File: config.mk
export PLATFORM = asap7
export DESIGN_NAME = data_cache_assoc
export DESIGN_NICKNAME = d
export VERILOG_FILES = /design/src/rtl/dcache_pkg.sv /design/src/rtl/dcache_way.sv /design/src/rtl/data_cache_assoc.sv
export SDC_FILE = /design/constraint.sdc
export NUM_CORES = 2
export LEC_CHECK = 0
export BUFFER_PORTS_ARGS = -buffer_cell BUFx2_ASAP7_75t_R
export CAP_MARGIN = 30
export CORE_MARGIN = 1.5
export CORE_UTILIZATION = 40
export CORNER = BC
export CTS_CLUSTER_DIAMETER = 50
export DETAILED_ROUTE_END_ITERATION = 12
export HOLD_SLACK_MARGIN = 2.0
export SLEW_MARGIN = 20
export SYNTH_ARGS = -nofsm -noshare
export SYNTH_HDL_FRONTEND = slang
export SYNTH_SLANG_ARGS = --single-unit
File: constraint.sdc
# times in ps, capacitances in fF
create_clock -name clk -period 7780 [get_ports clk]
set_input_delay 778 -clock clk [delete_from_list [all_inputs] [get_ports clk]]
set_output_delay 778 -clock clk [all_outputs]
set_load 10 [all_outputs]
File: src/rtl/dcache_pkg.sv
// Shared definitions for the set-associative data cache: FSM encodings,
// derived address-field widths and the word/byte lane helpers.
package dcache_pkg;

    localparam logic [2:0] S_IDLE       = 3'd0;
    localparam logic [2:0] S_WRITEBACK  = 3'd1;
    localparam logic [2:0] S_REFILL     = 3'd2;
    localparam logic [2:0] S_FLUSH_SCAN = 3'd3;
    localparam logic [2:0] S_FLUSH_WB   = 3'd4;
    localparam logic [2:0] S_FLUSH_INV  = 3'd5;

    function automatic int off_w_f(input int line_w);
        return $clog2(line_w / 8);
    endfunction

    function automatic int idx_w_f(input int num_sets);
        return $clog2(num_sets);
    endfunction

    function automatic int tag_w_f(input int addr_w, input int line_w, input int num_sets);
        return addr_w - idx_w_f(num_sets) - off_w_f(line_w);
    endfunction

    function automatic logic [31:0] merge_word(input logic [31:0] old_word,
                                               input logic [31:0] wdata,
                                               input logic        byte_acc,
                                               input logic [1:0]  lane);
        logic [31:0] res;
        res = old_word;
        if (byte_acc) begin
            case (lane)
                2'd0:    res[7:0]   = wdata[7:0];
                2'd1:    res[15:8]  = wdata[7:0];
                2'd2:    res[23:16] = wdata[7:0];
                2'd3:    res[31:24] = wdata[7:0];
                default: res        = old_word;
            endcase
        end else begin
            res = wdata;
        end
        return res;
    endfunction

    function automatic logic [31:0] extract_word(input logic [31:0] word,
                                                 input logic        byte_acc,
                                                 input logic [1:0]  lane);
        logic [31:0] res;
        if (byte_acc) begin
            case (lane)
                2'd0:    res = {24'd0, word[7:0]};
                2'd1:    res = {24'd0, word[15:8]};
                2'd2:    res = {24'd0, word[23:16]};
                2'd3:    res = {24'd0, word[31:24]};
                default: res = 32'd0;
            endcase
        end else begin
            res = word;
        end
        return res;
    endfunction

endpackage

File: src/rtl/dcache_way.sv
// One cache way: tag/valid/dirty/data arrays with a combinational hit,
// a full-line fill port, a word/byte store-merge port and dirty clearing.
module dcache_way
    import dcache_pkg::*;
#(
    parameter int LINE_W = 128,
    parameter int TAG_W  = 26,
    parameter int IDX_W  = 2,
    parameter int WSEL_W = 2
) (
    input  logic              clk,
    input  logic              rst,
    input  logic [IDX_W-1:0]  idx,
    input  logic [TAG_W-1:0]  tag,
    output logic              hit,
    output logic              valid,
    output logic              dirty,
    output logic [TAG_W-1:0]  line_tag,
    output logic [LINE_W-1:0] line_data,
    input  logic              fill_en,
    input  logic [LINE_W-1:0] fill_data,
    input  logic              store_en,
    input  logic [WSEL_W-1:0] store_word,
    input  logic [31:0]       store_data,
    input  logic              store_byte,
    input  logic [1:0]        store_lane,
    input  logic              clean_en,
    input  logic              inv_all
);
    localparam int SETS = 1 << IDX_W;

    logic [SETS-1:0]   valid_q, valid_d, dirty_q, dirty_d;
    logic [TAG_W-1:0]  tag_q  [SETS];
    logic [TAG_W-1:0]  tag_d  [SETS];
    logic [LINE_W-1:0] data_q [SETS];
    logic [LINE_W-1:0] data_d [SETS];

    assign valid     = valid_q[idx];
    assign dirty     = dirty_q[idx];
    assign line_tag  = tag_q[idx];
    assign line_data = data_q[idx];
    assign hit       = valid_q[idx] && (tag_q[idx] == tag);

    // Next-state of the arrays; invalidate-all outranks fill, store and clean.
    always_comb begin
        valid_d = valid_q;
        dirty_d = dirty_q;
        tag_d   = tag_q;
        data_d  = data_q;
        if (inv_all) begin
            valid_d = '0;
            dirty_d = '0;
        end else if (fill_en) begin
            data_d[idx]  = fill_data;
            tag_d[idx]   = tag;
            valid_d[idx] = 1'b1;
            dirty_d[idx] = 1'b0;
        end else if (store_en) begin
            data_d[idx][store_word*32 +: 32] =
                merge_word(data_q[idx][store_word*32 +: 32], store_data, store_byte, store_lane);
            dirty_d[idx] = 1'b1;
        end else if (clean_en) begin
            dirty_d[idx] = 1'b0;
        end else begin
            dirty_d = dirty_q;
        end
    end

    // Array storage.
    always_ff @(posedge clk or posedge rst) begin
        if (rst) begin
            valid_q <= '0;
            dirty_q <= '0;
            for (int s = 0; s < SETS; s++) begin
                tag_q[s]  <= '0;
                data_q[s] <= '0;
            end
        end else begin
            valid_q <= valid_d;
            dirty_q <= dirty_d;
            tag_q   <= tag_d;
            data_q  <= data_d;
        end
    end

endmodule

File: src/rtl/data_cache_assoc.sv
// Write-back, write-allocate set-associative data cache (1 or 2 ways, LRU)
// with a miss FSM, write-back-then-invalidate flush and a req/ack line port.
module data_cache_assoc
    import dcache_pkg::*;
#(
    parameter int ADDR_W   = 32,
    parameter int DATA_W   = 32,
    parameter int LINE_W   = 128,
    parameter int NUM_SETS = 4,
    parameter int WAYS     = 2
) (
    input  logic                             clk,
    input  logic                             reset,
    input  logic                             flush,
    input  logic                             mem_read,
    input  logic                             mem_write,
    input  logic                             byte_access,
    input  logic [ADDR_W-1:0]                address,
    input  logic [DATA_W-1:0]                writedata,
    output logic [DATA_W-1:0]                readdata,
    output logic                             stall,
    output logic                             flush_done,
    output logic                             mem_req,
    output logic                             mem_we,
    output logic [ADDR_W-off_w_f(LINE_W)-1:0] mem_addr,
    output logic [LINE_W-1:0]                mem_wdata,
    input  logic [LINE_W-1:0]                mem_rdata,
    input  logic                             mem_ack
);
    localparam int OFF_W  = off_w_f(LINE_W);
    localparam int IDX_W  = idx_w_f(NUM_SETS);
    localparam int TAG_W  = tag_w_f(ADDR_W, LINE_W, NUM_SETS);
    localparam int WSEL_W = OFF_W - 2;

    logic [IDX_W-1:0]  addr_idx;
    logic [TAG_W-1:0]  addr_tag;
    logic [WSEL_W-1:0] word_sel;
    logic              req;

    assign addr_idx = address[OFF_W+IDX_W-1:OFF_W];
    assign addr_tag = address[ADDR_W-1:OFF_W+IDX_W];
    assign word_sel = address[OFF_W-1:2];
    assign req      = mem_read | mem_write;

    logic [2:0]          state_q, state_d;
    logic                victim_q, victim_d, scan_way_q, scan_way_d;
    logic [IDX_W-1:0]    scan_set_q, scan_set_d;
    logic                flush_pend_q, flush_pend_d;
    logic [NUM_SETS-1:0] lru_q, lru_d;

    logic [WAYS-1:0]   hit_s, valid_s, dirty_s, fill_en_s, store_en_s, clean_en_s;
    logic [TAG_W-1:0]  ltag_s  [WAYS];
    logic [LINE_W-1:0] ldata_s [WAYS];
    logic              inv_all_s, in_flush_s, hit_way_s, vict_s, sel_way_s, stall_s;
    logic [IDX_W-1:0]  way_idx_s;
    logic [DATA_W-1:0] hit_word_s;

    assign in_flush_s = (state_q == S_FLUSH_SCAN) || (state_q == S_FLUSH_WB) ||
                        (state_q == S_FLUSH_INV);
    assign way_idx_s  = in_flush_s ? scan_set_q : addr_idx;
    assign hit_way_s  = (WAYS == 2) ? hit_s[WAYS-1] : 1'b0;
    assign sel_way_s  = in_flush_s ? scan_way_q : victim_q;
    assign mem_wdata  = ldata_s[sel_way_s];
    assign hit_word_s = ldata_s[hit_way_s][word_sel*DATA_W +: DATA_W];
    assign stall      = stall_s & ~reset;

    for (genvar w = 0; w < WAYS; w++) begin : g_way
        dcache_way #(
            .LINE_W(LINE_W), .TAG_W(TAG_W), .IDX_W(IDX_W), .WSEL_W(WSEL_W)
        ) u_way (
            .clk(clk), .rst(reset), .idx(way_idx_s), .tag(addr_tag),
            .hit(hit_s[w]), .valid(valid_s[w]), .dirty(dirty_s[w]),
            .line_tag(ltag_s[w]), .line_data(ldata_s[w]),
            .fill_en(fill_en_s[w]), .fill_data(mem_rdata),
            .store_en(store_en_s[w]), .store_word(word_sel), .store_data(writedata),
            .store_byte(byte_access), .store_lane(address[1:0]),
            .clean_en(clean_en_s[w]), .inv_all(inv_all_s)
        );
    end

    // Victim: lowest invalid way first, else the LRU way of the set.
    always_comb begin
        vict_s = 1'b0;
        if (!valid_s[0]) begin
            vict_s = 1'b0;
        end else if (WAYS == 2 && !valid_s[WAYS-1]) begin
            vict_s = 1'b1;
        end else if (WAYS == 2) begin
            vict_s = lru_q[addr_idx];
        end else begin
            vict_s = 1'b0;
        end
    end

    // Load data is only driven on an IDLE hit so a refill never leaks through.
    always_comb begin
        if (state_q == S_IDLE && req && (|hit_s)) begin
            readdata = extract_word(hit_word_s, byte_access, address[1:0]);
        end else begin
            readdata = '0;
        end
    end

    // Miss / flush FSM with the memory handshake decoded from the state.
    always_comb begin
        state_d      = state_q;
        victim_d     = victim_q;
        scan_set_d   = scan_set_q;
        scan_way_d   = scan_way_q;
        flush_pend_d = flush_pend_q;
        lru_d        = lru_q;
        stall_s      = 1'b0;
        mem_req      = 1'b0;
        mem_we       = 1'b0;
        mem_addr     = '0;
        fill_en_s    = '0;
        store_en_s   = '0;
        clean_en_s   = '0;
        inv_all_s    = 1'b0;
        flush_done   = 1'b0;
        case (state_q)
            S_IDLE: begin
                if (flush || flush_pend_q) begin
                    stall_s      = 1'b1;
                    flush_pend_d = 1'b0;
                    scan_set_d   = '0;
                    scan_way_d   = 1'b0;
                    state_d      = S_FLUSH_SCAN;
                end else if (req && (|hit_s)) begin
                    store_en_s[hit_way_s] = mem_write;
                    if (WAYS == 2) begin
                        lru_d[addr_idx] = ~hit_way_s;
                    end else begin
                        lru_d = '0;
                    end
                end else if (req) begin
                    stall_s  = 1'b1;
                    victim_d = vict_s;
                    state_d  = (valid_s[vict_s] && dirty_s[vict_s]) ? S_WRITEBACK : S_REFILL;
                end else begin
                    stall_s = 1'b0;
                end
            end
            S_WRITEBACK: begin
                stall_s      = 1'b1;
                mem_req      = 1'b1;
                mem_we       = 1'b1;
                mem_addr     = {ltag_s[victim_q], addr_idx};
                flush_pend_d = flush_pend_q | flush;
                if (mem_ack) begin
                    clean_en_s[victim_q] = 1'b1;
                    state_d              = S_REFILL;
                end else begin
                    state_d = S_WRITEBACK;
                end
            end
            S_REFILL: begin
                stall_s      = 1'b1;
                mem_req      = 1'b1;
                mem_addr     = address[ADDR_W-1:OFF_W];
                flush_pend_d = flush_pend_q | flush;
                if (mem_ack) begin
                    fill_en_s[victim_q] = 1'b1;
                    if (WAYS == 2) begin
                        lru_d[addr_idx] = ~victim_q;
                    end else begin
                        lru_d = '0;
                    end
                    state_d = S_IDLE;
                end else begin
                    state_d = S_REFILL;
                end
            end
            S_FLUSH_SCAN: begin
                stall_s = 1'b1;
                if (valid_s[scan_way_q] && dirty_s[scan_way_q]) begin
                    state_d = S_FLUSH_WB;
                end else if (scan_set_q == IDX_W'(NUM_SETS - 1) && scan_way_q == 1'(WAYS - 1)) begin
                    state_d = S_FLUSH_INV;
                end else if (scan_way_q == 1'(WAYS - 1)) begin
                    scan_way_d = 1'b0;
                    scan_set_d = scan_set_q + 1'b1;
                end else begin
                    scan_way_d = 1'b1;
                end
            end
            S_FLUSH_WB: begin
                stall_s  = 1'b1;
                mem_req  = 1'b1;
                mem_we   = 1'b1;
                mem_addr = {ltag_s[scan_way_q], scan_set_q};
                if (mem_ack) begin
                    clean_en_s[scan_way_q] = 1'b1;
                    state_d                = S_FLUSH_SCAN;
                end else begin
                    state_d = S_FLUSH_WB;
                end
            end
            S_FLUSH_INV: begin
                stall_s    = 1'b1;
                inv_all_s  = 1'b1;
                lru_d      = '0;
                flush_done = 1'b1;
                state_d    = S_IDLE;
            end
            default: begin
                state_d = S_IDLE;
            end
        endcase
    end

    // Controller state.
    always_ff @(posedge clk or posedge reset) begin
        if (reset) begin
            state_q      <= S_IDLE;
            victim_q     <= 1'b0;
            scan_set_q   <= '0;
            scan_way_q   <= 1'b0;
            flush_pend_q <= 1'b0;
            lru_q        <= '0;
        end else begin
            state_q      <= state_d;
            victim_q     <= victim_d;
            scan_set_q   <= scan_set_d;
            scan_way_q   <= scan_way_d;
            flush_pend_q <= flush_pend_d;
            lru_q        <= lru_d;
        end
    end

endmodule

File: asap7_excerpts/config.mk
# From asap7/config.mk (excerpt)
# A value set with ?= is a default, which the design's own settings replace.
export DONT_USE_CELLS          = *x1p*_ASAP7* *xp*_ASAP7*
export DONT_USE_CELLS          += SDF* ICG*
export IO_PLACER_H             ?= M4
export IO_PLACER_V             ?= M5
export PLACE_DENSITY ?= 0.60
export MIN_ROUTING_LAYER       ?= M2
export MIN_CLK_ROUTING_LAYER   ?= M4
export MAX_ROUTING_LAYER       ?= M7
File: asap7_excerpts/tech.lef
# From asap7/lef/asap7_tech_1x_201209.lef (excerpt)
LAYER M2
  TYPE ROUTING ;
  DIRECTION HORIZONTAL ;
  WIDTH 0.018 ;
  PITCH 0.045 0.036 ;
END M2
LAYER M3
  TYPE ROUTING ;
  DIRECTION VERTICAL ;
  PITCH 0.036 ;
  WIDTH 0.018 ;
END M3
LAYER M4
  TYPE ROUTING ;
  DIRECTION HORIZONTAL ;
  PITCH 0.048 ;
  WIDTH 0.024 ;
END M4
LAYER M5
  TYPE ROUTING ;
  DIRECTION VERTICAL ;
  PITCH 0.048 ;
  WIDTH 0.024 ;
END M5
LAYER M6
  TYPE ROUTING ;
  DIRECTION HORIZONTAL ;
  PITCH 0.064 ;
  WIDTH 0.032 ;
END M6
LAYER M7
  TYPE ROUTING ;
  DIRECTION VERTICAL ;
  PITCH 0.064 ;
  WIDTH 0.032 ;
  TYPE ROUTING ;
  DIRECTION VERTICAL ;
END M7
# From asap7/lef/asap7sc7p5t_28_R_1x_220121a.lef (excerpt)
SITE asap7sc7p5t
  CLASS CORE ;
  SIZE 0.054 BY 0.270 ;
END asap7sc7p5t
File: asap7_excerpts/setRC.tcl
# From asap7/setRC.tcl (excerpt)
# kohm/um and fF/um, for estimates until the routed wires are extracted.
set_layer_rc -layer M2 -resistance 4.62311E-02 -capacitance 1.84542E-01
set_layer_rc -layer M3 -resistance 3.63251E-02 -capacitance 1.53955E-01
set_layer_rc -layer M4 -resistance 2.03083E-02 -capacitance 1.89434E-01
set_layer_rc -layer M5 -resistance 1.93005E-02 -capacitance 1.71593E-01
set_layer_rc -layer M6 -resistance 1.18619E-02 -capacitance 1.76146E-01
set_layer_rc -layer M7 -resistance 1.25311E-02 -capacitance 1.47030E-01
set_wire_rc -signal -resistance 3.23151E-02 -capacitance 1.73323E-01
set_wire_rc -clock -resistance 5.13971E-02 -capacitance 1.44549E-01
File: asap7_excerpts/cells.lib
/* Parts of the Liberty data used for synthesis and timing (excerpt, values as in the source). It
   holds, for a selection of cell families, the type with the most instances after synthesis. It
   also covers part of the worst setup path after synthesis. Delay tables are given for some arcs of
   that path. Where several tables fit an arc's edges, the slowest sets its delay; tables that set
   no delay on this path are left out. Units and nominal conditions, the same in each file, are
   given once. Everything else is left out. */
/* asap7/lib/NLDM/asap7sc7p5t_INVBUF_RVT_FF_nldm_220122.lib.gz */
library (asap7sc7p5t_INVBUF_RVT_FF_nldm_211120) {
  delay_model : table_lookup;
  capacitive_load_unit (1,ff);
  leakage_power_unit : "1pW";
  time_unit : "1ps";
  voltage_unit : "1V";
  input_threshold_pct_fall : 50;
  input_threshold_pct_rise : 50;
  nom_temperature : 0;
  nom_voltage : 0.77;
  output_threshold_pct_fall : 50;
  output_threshold_pct_rise : 50;
  slew_lower_threshold_pct_fall : 10;
  slew_lower_threshold_pct_rise : 10;
  slew_upper_threshold_pct_fall : 90;
  slew_upper_threshold_pct_rise : 90;
  operating_conditions (PVT_0P77V_0C) {
    process : 1;
    temperature : 0;
    voltage : 0.77;
  }
  lu_table_template (delay_template_7x7_x1) {
    variable_1 : input_net_transition;
    variable_2 : total_output_net_capacitance;
  }
  cell (BUFx2_ASAP7_75t_R) {
    area : 0.0729;
    leakage_power () {
      value : 86.9786;
    }
    pin (Y) {
      direction : output;
      function : "A";
    }
    pin (A) {
      direction : input;
      capacitance : 0.577042;
      rise_capacitance : 0.577042;
      fall_capacitance : 0.576706;
    }
  }
  cell (INVx1_ASAP7_75t_R) {
    area : 0.04374;
    leakage_power () {
      value : 32.6162;
    }
    pin (Y) {
      direction : output;
      function : "!A";
      timing () {
        related_pin : "A";
        timing_sense : negative_unate;
        timing_type : combinational;
        cell_fall (delay_template_7x7_x1) {
          index_1 ("5, 10, 20, 40, 80, 160, 320");
          index_2 ("0.72, 1.44, 2.88, 5.76, 11.52, 23.04, 46.08");
          values ( \
            "4.69356, 6.37879, 9.72935, 16.3992, 29.7051, 56.2699, 109.458", \
            "5.91043, 7.93671, 11.3697, 17.9746, 31.2557, 57.8164, 110.967", \
            "7.4414, 10.1602, 14.3589, 21.2492, 34.4354, 61.0358, 114.182", \
            "9.35102, 13.0167, 18.6943, 27.2499, 40.9069, 67.4718, 120.526", \
            "11.6061, 16.525, 24.021, 35.6269, 53.035, 80.1167, 133.667", \
            "14.0438, 20.6049, 30.6629, 45.8437, 69.4384, 104.651, 159.314", \
            "15.9662, 24.7547, 38.2493, 58.9832, 90.5531, 137.12, 207.424" \
          );
        }
      }
    }
    pin (A) {
      direction : input;
      capacitance : 0.683716;
      rise_capacitance : 0.683678;
      fall_capacitance : 0.683716;
    }
  }
}
/* asap7/lib/NLDM/asap7sc7p5t_OA_RVT_FF_nldm_211120.lib.gz */
library (asap7sc7p5t_OA_RVT_FF_nldm_211120) {
  lu_table_template (delay_template_7x7_x1) {
    variable_1 : input_net_transition;
    variable_2 : total_output_net_capacitance;
  }
  cell (OA211x2_ASAP7_75t_R) {
    area : 0.11664;
    pin (Y) {
      direction : output;
      function : "(A1 * B * C) + (A2 * B * C)";
      timing () {
        related_pin : "B";
        timing_sense : positive_unate;
        timing_type : combinational;
        when : "(A1 * A2 * C)";
        cell_fall (delay_template_7x7_x1) {
          index_1 ("5, 10, 20, 40, 80, 160, 320");
          index_2 ("1.44, 2.88, 5.76, 11.52, 23.04, 46.08, 92.16");
          values ( \
            "25.5709, 28.4498, 33.0229, 40.6906, 54.6497, 81.6411, 135.344", \
            "27.1545, 30.0301, 34.6137, 42.2793, 56.2518, 83.2508, 136.919", \
            "30.2822, 33.1619, 37.7473, 45.4664, 59.4371, 86.4662, 140.152", \
            "37.2423, 40.0897, 44.6696, 52.339, 66.1468, 93.1346, 146.809", \
            "48.6831, 51.7503, 56.5542, 64.3494, 78.3568, 105.297, 158.872", \
            "65.2794, 68.6959, 73.9071, 82.1731, 96.3258, 123.216, 176.919", \
            "90.0987, 93.9446, 99.7867, 108.586, 123.282, 150.49, 204.032" \
          );
        }
      }
    }
    pin (A1) {
      direction : input;
      capacitance : 0.541166;
      rise_capacitance : 0.536639;
      fall_capacitance : 0.541166;
    }
    pin (A2) {
      direction : input;
      capacitance : 0.570419;
      rise_capacitance : 0.570067;
      fall_capacitance : 0.570419;
    }
    pin (B) {
      direction : input;
      capacitance : 0.437017;
      rise_capacitance : 0.437017;
      fall_capacitance : 0.430291;
    }
    pin (C) {
      direction : input;
      capacitance : 0.447261;
      rise_capacitance : 0.447261;
      fall_capacitance : 0.439142;
    }
  }
  cell (OA21x2_ASAP7_75t_R) {
    area : 0.10206;
    leakage_power () {
      value : 118.393;
    }
    pin (Y) {
      direction : output;
      function : "(A1 * B) + (A2 * B)";
    }
    pin (A1) {
      direction : input;
      capacitance : 0.618357;
      rise_capacitance : 0.61012;
      fall_capacitance : 0.618357;
    }
    pin (A2) {
      direction : input;
      capacitance : 0.64849;
      rise_capacitance : 0.64849;
      fall_capacitance : 0.648421;
    }
    pin (B) {
      direction : input;
      capacitance : 0.636321;
      rise_capacitance : 0.636321;
      fall_capacitance : 0.629252;
    }
  }
}
/* asap7/lib/NLDM/asap7sc7p5t_SEQ_RVT_FF_nldm_220123.lib */
library (asap7sc7p5t_SEQ_RVT_FF_nldm_220123) {
  cell (DFFASRHQNx1_ASAP7_75t_R) {
    area : 0.37908;
    leakage_power () {
      value : 190.671;
    }
    pin (QN) {
      direction : output;
      function : "IQN";
    }
    pin (CLK) {
      direction : input;
      capacitance : 0.503152;
      rise_capacitance : 0.503152;
      fall_capacitance : 0.502958;
    }
    pin (D) {
      direction : input;
      capacitance : 0.623429;
      rise_capacitance : 0.623429;
      fall_capacitance : 0.620511;
    }
    pin (RESETN) {
      direction : input;
      capacitance : 0.802909;
      rise_capacitance : 0.802909;
      fall_capacitance : 0.800303;
    }
    pin (SETN) {
      direction : input;
      capacitance : 1.16446;
      rise_capacitance : 1.16211;
      fall_capacitance : 1.16446;
    }
    ff (IQN,IQNN) {
      clear : "!SETN";
      clocked_on : "CLK";
      next_state : "!D";
      preset : "!RESETN";
    }
  }
}
# == Word-level counts from Yosys, hierarchy flattened ==
# Cells that the tools add are included.
# Widths: inputs -> output; s select.
# classes
magnitude_cmp,17
eq_ne,21
bitwise,22
muxes,145
n_reduce_logical,43
n_shift,6
addsub,2
# ops
op,count
$bwmux 512,4
$mux 512,4
$mux 128,12
$bmux 128 s2,2
$demux 128 s2,2
$shiftx 128x8->32,3
$mux 32,10
$mux 26,11
$shiftx 32x34->128,2
$bwmux 104,2
$pmux 32 s4,1
$shift 32x34->128 const A,1
$bmux 26 s2,2
$pmux 28 s3,1
$mux 8,8
$mux 4,15
$demux 26 s2,1
$eq 26x26->1,2
$neg 7->34,1
$mux 1,31
$mux 2,14
$mux 3,6
$or 4x4->4,4
$pmux 3 s5,1
other kinds (47),116
# word_totals
regBits,1260
word_cells,282
input_bits,199

# == Depth between registers and ports, before layout ==
# depth
depth_word,25
ltp_mapped,19

# == Modules after synthesis ==
# A second synthesis with hierarchy kept.
# unflattened
hier_cells,10417
hier_area_um2,1362.311
# modules_own_cells
module,cells_each,area_per_inst_um2,seq_area_each_um2,instances
dcache_way at g_way[0].u_way,5340,695.918,236.546,1
dcache_way at g_way[1].u_way,4101,566.725,236.546,1
data_cache_assoc,976,99.669,4.549,1

# == Worst setup path after synthesis ==
# Ideal clock, no wire load.
# synth_path
kind,input to output
startpoint,in reset
endpoint,out stall
required_ps,7002.0
n_path_buf,0
path_stages,2
arrival_ps,3970.1
slack_ps,3031.9
cell_sequence,INVx1 OA211x2
# synth_between
elab_chain_cells,2
# synth_rtl
item,line_no,rtl
"start, declared",data_cache_assoc.sv:13,"input logic reset,"
$not 1->1,data_cache_assoc.sv:65,assign stall = stall_s & ~reset;
$and 1x1->1,data_cache_assoc.sv:65,
"end, declared",data_cache_assoc.sv:21,"output logic stall,"
# Every way passes these cells.

# == Final worst setup path ==
# layout_path
startpoint,in address[4]
endpoint,out readdata[7]
# layout_between
elab_chain_cells,15
# layout_rtl
item,line_no,rtl
"start, declared",data_cache_assoc.sv:18,"input logic [ADDR_W-1:0] address,"
$mux 2 *,data_cache_assoc.sv:60,assign way_idx_s = in_flush_s ? scan_set_q : addr_idx;
$not 2->3 (implied by the code),"dcache_way.sv:41, dcache_way.sv:42",
$bmux 26 s2,dcache_way.sv:42,assign hit = valid_q[idx] && (tag_q[idx] == tag);
$mux 26 (implied by the code) (2 in series),dcache_way.sv:42,
$eq 26x26->1,dcache_way.sv:42,
$logic_and 1x1->1,dcache_way.sv:42,
$not 1->2 (implied by the code),data_cache_assoc.sv:64,assign hit_word_s = ldata_s[hit_way_s][word_sel*DATA_W +: DATA_W];
$mux 128 (implied by the code) (3 in series),data_cache_assoc.sv:64,
$shiftx 128x8->32,data_cache_assoc.sv:64,
$pmux 32 s4,dcache_pkg.sv:49,case (lane)
$mux 32,dcache_pkg.sv:48,if (byte_acc) begin
$mux 32 *,data_cache_assoc.sv:97,if (state_q == S_IDLE && req && (|hit_s)) begin
"end, declared",data_cache_assoc.sv:20,"output logic [DATA_W-1:0] readdata,"
# Mark *: on every way between the ends. The rest lies on a longest branch, timed or not. The select of a mux whose other input is x is not followed.

# == Use of the excerpt's cells after synthesis ==
# synth_cells_by_type
cell_type,count,area_um2
DFFASRHQNx1,1260,477.641
OA21x2,1131,115.430
INVx1,1122,49.076
BUFx2,1065,77.638
OA211x2,261,30.443
other types (40),5038,572.352
total,9877,1322.581

# == Worst setup path after synthesis, arc by arc ==
# Ideal clock, no wire load.
# synth_launch
kind,input to output
input_arrival_ps,778.0
# synth_path_arcs
cell_type,arc,edge_in_out,input_transition_ps,output_load_fF,arc_delay_ps
INVx1,A->Y,rise->fall,0.0,1008.81,2332.0
OA211x2,B->Y,fall->fall,4911.1,10.00,860.1
# synth_capture
arrival_ps,3970.1
required_ps,7002.0
slack_ps,3031.9

==> impl_metrics.tcl <==
set metrics [dict create \
    final.period_utilization_pct 29.38 \
    syn_area_sq_um 1323 \
    ys_types 45 \
    grt.overflow.total 0 \
    synth-seq-cells 1260 \
    power_mw 2.336 \
    routabilityCongestion 0.6405 \
    num_rows 212 \
    syn_avg_cell_area_sq_um 0.1339 \
    cts-root-buf "BUFx16f" \
    cp_slowest_stage_delay_ps 59 \
    grtUsageTotal_pct 17.03 \
    synthCells 9877 \
    layout_common_cells "1260 x DFFASRHQNx1, 1260 x TIEHIx1, 1131 x OA21x2" \
    worst_ep_required_time_ps 7002 \
    fp.dieW_um 60.50 \
    dpl_cell_area_sq_um 1344 \
    rsz0062_at_grt "false" \
    synth_area_leader_cell "DFFASRHQNx1" \
    stdcell_area_sq_um 1394 \
    yosys_warnings 1 \
    fillCellCount 16070 \
    dp_hpwl_um 35750 \
    seq_area_sq_um 477.6 \
    startpoint "address[4]" \
    critPathLaunchType "input port" \
    finalSetupViolations 0 \
    setup_tns_ps 0 \
    via_per_inst 10.56 \
    start_util_pct 40.21 \
    yosys-top-cells-area "DFFASRHQNx1 36%, OA21x2 8.7%, AO221x1 7.2%, AO21x1 6.5%, BUFx2 5.9%" \
    path_cells "BUFx2 > OR2x2 > AO21x2 > BUFx6f > BUFx16f > BUFx3 > BUFx6f > AND3x1 > AO221x1 > OA211x2 > AO21x1 > OAI21x1 > OR4x1 > OA211x2 > NOR2x1 > AOI221x1 > BUFx2" \
    io_pins 391 \
    drt_pass1_iterations 8 \
    clkTransAtPathRegs_ps 14 \
    period_needed_ps 2286 \
    port_buffers 390 \
    h-tree-depth 3 \
    dieArea_sq_um 3660 \
    cap_violations 0 \
    vdd_drop_max_mv 0.9367 \
    outcome "finished clean" \
    clockBufferDepth 4 \
    synth-main-ff-cell "DFFASRHQNx1" \
    cp_max_fo 106 \
    postCtsSetupBuffers 0 \
    grt_max_degree 126 \
    vias 119600 \
    critPathCaptureType "output port" \
    cts_resized 0 \
    num_antenna_cells 0 \
    drt_iter0_drc 4360 \
    crit_family "buffers and inverters" \
    min-delay-start "g_way[0].u_way.data_q[340]$_DFFE_PP0P_" \
    grt_pass1_wl_um 73440 \
    cts_tree "done" \
    drc 0 \
    finalMaxSlewViolations 0 \
    r2r-start "state_q[1]$_DFFE_PP0P_" \
    postCtsHoldBufs 0 \
    synth-async-reset-ratio_pct 100.0 \
    p_per_area_nw_per_um2 1675 \
    crit_arrival_ps 1508 \
    nets 10830 \
    cp_num_buf_inv 6 \
    areaGrowthSynthToFinish_pct 5.430 \
    fp.coreArea_sq_um 3289 \
    wire_per_inst_um 4.870 \
    grt_pass1_vias 94900 \
    multi_input_area_sq_um 686.8 \
    hp-class "flip-flop to flip-flop" \
    synth.top_cell.area_share_pct 36.11 \
    path_class "input port to output port" \
    yosysSeqAreaShare_pct 36.11 \
    cts_inserted_buffers 79 \
    clk-insertion-delay-late_ps 104 \
    worst_path_max_delay_cell "BUFx6f" \
    wl_um 55170 \
    finalHoldViolCount 0 \
    dp.cells 11170 \
    die_h_um 60.50 \
    relSlewSlack_pct 7.940 \
    cts_sinks 1260 \
    ant_nets 0 \
    p_leak_nw 705.1 \
    fmax_mhz 437.5 \
    drive_above_1_share_pct 22.95 \
    fin_skew_ps 15.38 \
    fin_cells 11330 \
    worst_pin_slew_ps 294.6 \
]
## cell type report
type                       instances  area share (%)
inverter                        1122           3.525
timing repair buffer             641           4.660
multi-input combinational       6271           49.25
tap                              638           1.334
clock inverter                    24          0.1830
sequential                      1260           34.25
clock buffer                     114           2.838
tie                             1260           3.952
## sequential cells by signal (all words and copies together) (netlist names)
| name | cells |
|---|---|
| victim_q | 1 |
| g_way.u_way.dirty_q | 8 |
| g_way.u_way.tag_q | 208 |
| lru_q | 4 |
| g_way.u_way.valid_q | 8 |
| flush_pend_q | 1 |
| scan_way_q | 1 |
| g_way.u_way.data_q | 1024 |
| scan_set_q | 2 |
| state_q | 3 |
## worst register-to-register path, stage by stage (launching register included)
cell and delay, ps:
DFFASRHQNx1 107, OR3x1 45, NAND3x2 35, OA31x2 89, BUFx3 82, BUFx6f 59
OA211x2 90, AO21x1 21, OR4x1 26, OR4x1 29, OR4x1 44, OR5x1 56
NAND2x2 66, BUFx3 65, BUFx16f 32, BUFx6f 55, AOI22x1 119
## synth_stat cells, drive strengths merged, types with 16 or more instances
cell       number
OR2            22
AO211          28
AO21          979
OR4            62
AO32          518
DFFASRHQN    1260
AND4           32
OAI21          81
AOI21         179
AOI211         69
OA21         1131
NAND2         313
NOR3           22
BUF          1223
OA211         261
INV          1122
AND3          720
AOI22         523
OAI22          20
OR5            16
AO221         656
AND5           16
OR3           315
NOR2           92
AND2          155
## power by group
group	internal [mW]	switching [mW]	leakage (nW)	total, mW
Clock	0.153	0.0994	42.0	0.252
Sequential	0.407	0.0789	152	0.486
Combinational	0.633	0.964	512	1.60
Total	1.19	1.14	705	2.34
## path summary, 6_finish.rpt
check                                                         end  slack [ps]  depth (start not counted)
setup / recovery                                      readdata[7]        5494                         17
hold / removal             g_way[0].u_way.data_q[340]$_DFFE_PP0P_          38                          1
min in group asynchronous    g_way[1].u_way.data_q[8]$_DFFE_PP0P_         708                          3
setup reg to reg           g_way[0].u_way.data_q[327]$_DFFE_PP0P_        6738                         16
max in group asynchronous  g_way[1].u_way.data_q[184]$_DFFE_PP0P_        6669                          8
hold reg to reg            g_way[0].u_way.data_q[340]$_DFFE_PP0P_          38                          1
## through the flow
stage               hold slack (ps)  setup slack, ps  util [%]
global route                  38.67             5501     42.40
detailed placement            37.73             5520     40.85
global placement              37.41             5526     40.54
finish                        37.84             5494     42.40
floorplan                     36.40             3032         -
CTS                           38.00             5519     42.14
## routing by layer
layer,global-route usage [%],wire length [um]
M7,0.01794,9
M6,0.4440,207
M5,4.642,2542
M4,11.33,12440
M3,31.63,24340
M2,36.41,15630
## cells by family (layout without fill, tap and decap cells)
family	Yosys count	after routing	synth area share, %
compound gates	4480	4480	39.47
buf+inv	2345	1901	12.09
simple gates	1779	1779	12.18
flops	1260	1260	36.11
xor+xnor	12	12	0.1455
other cells	1	1260	0.003307
Power figures use the tool's default switching activity.
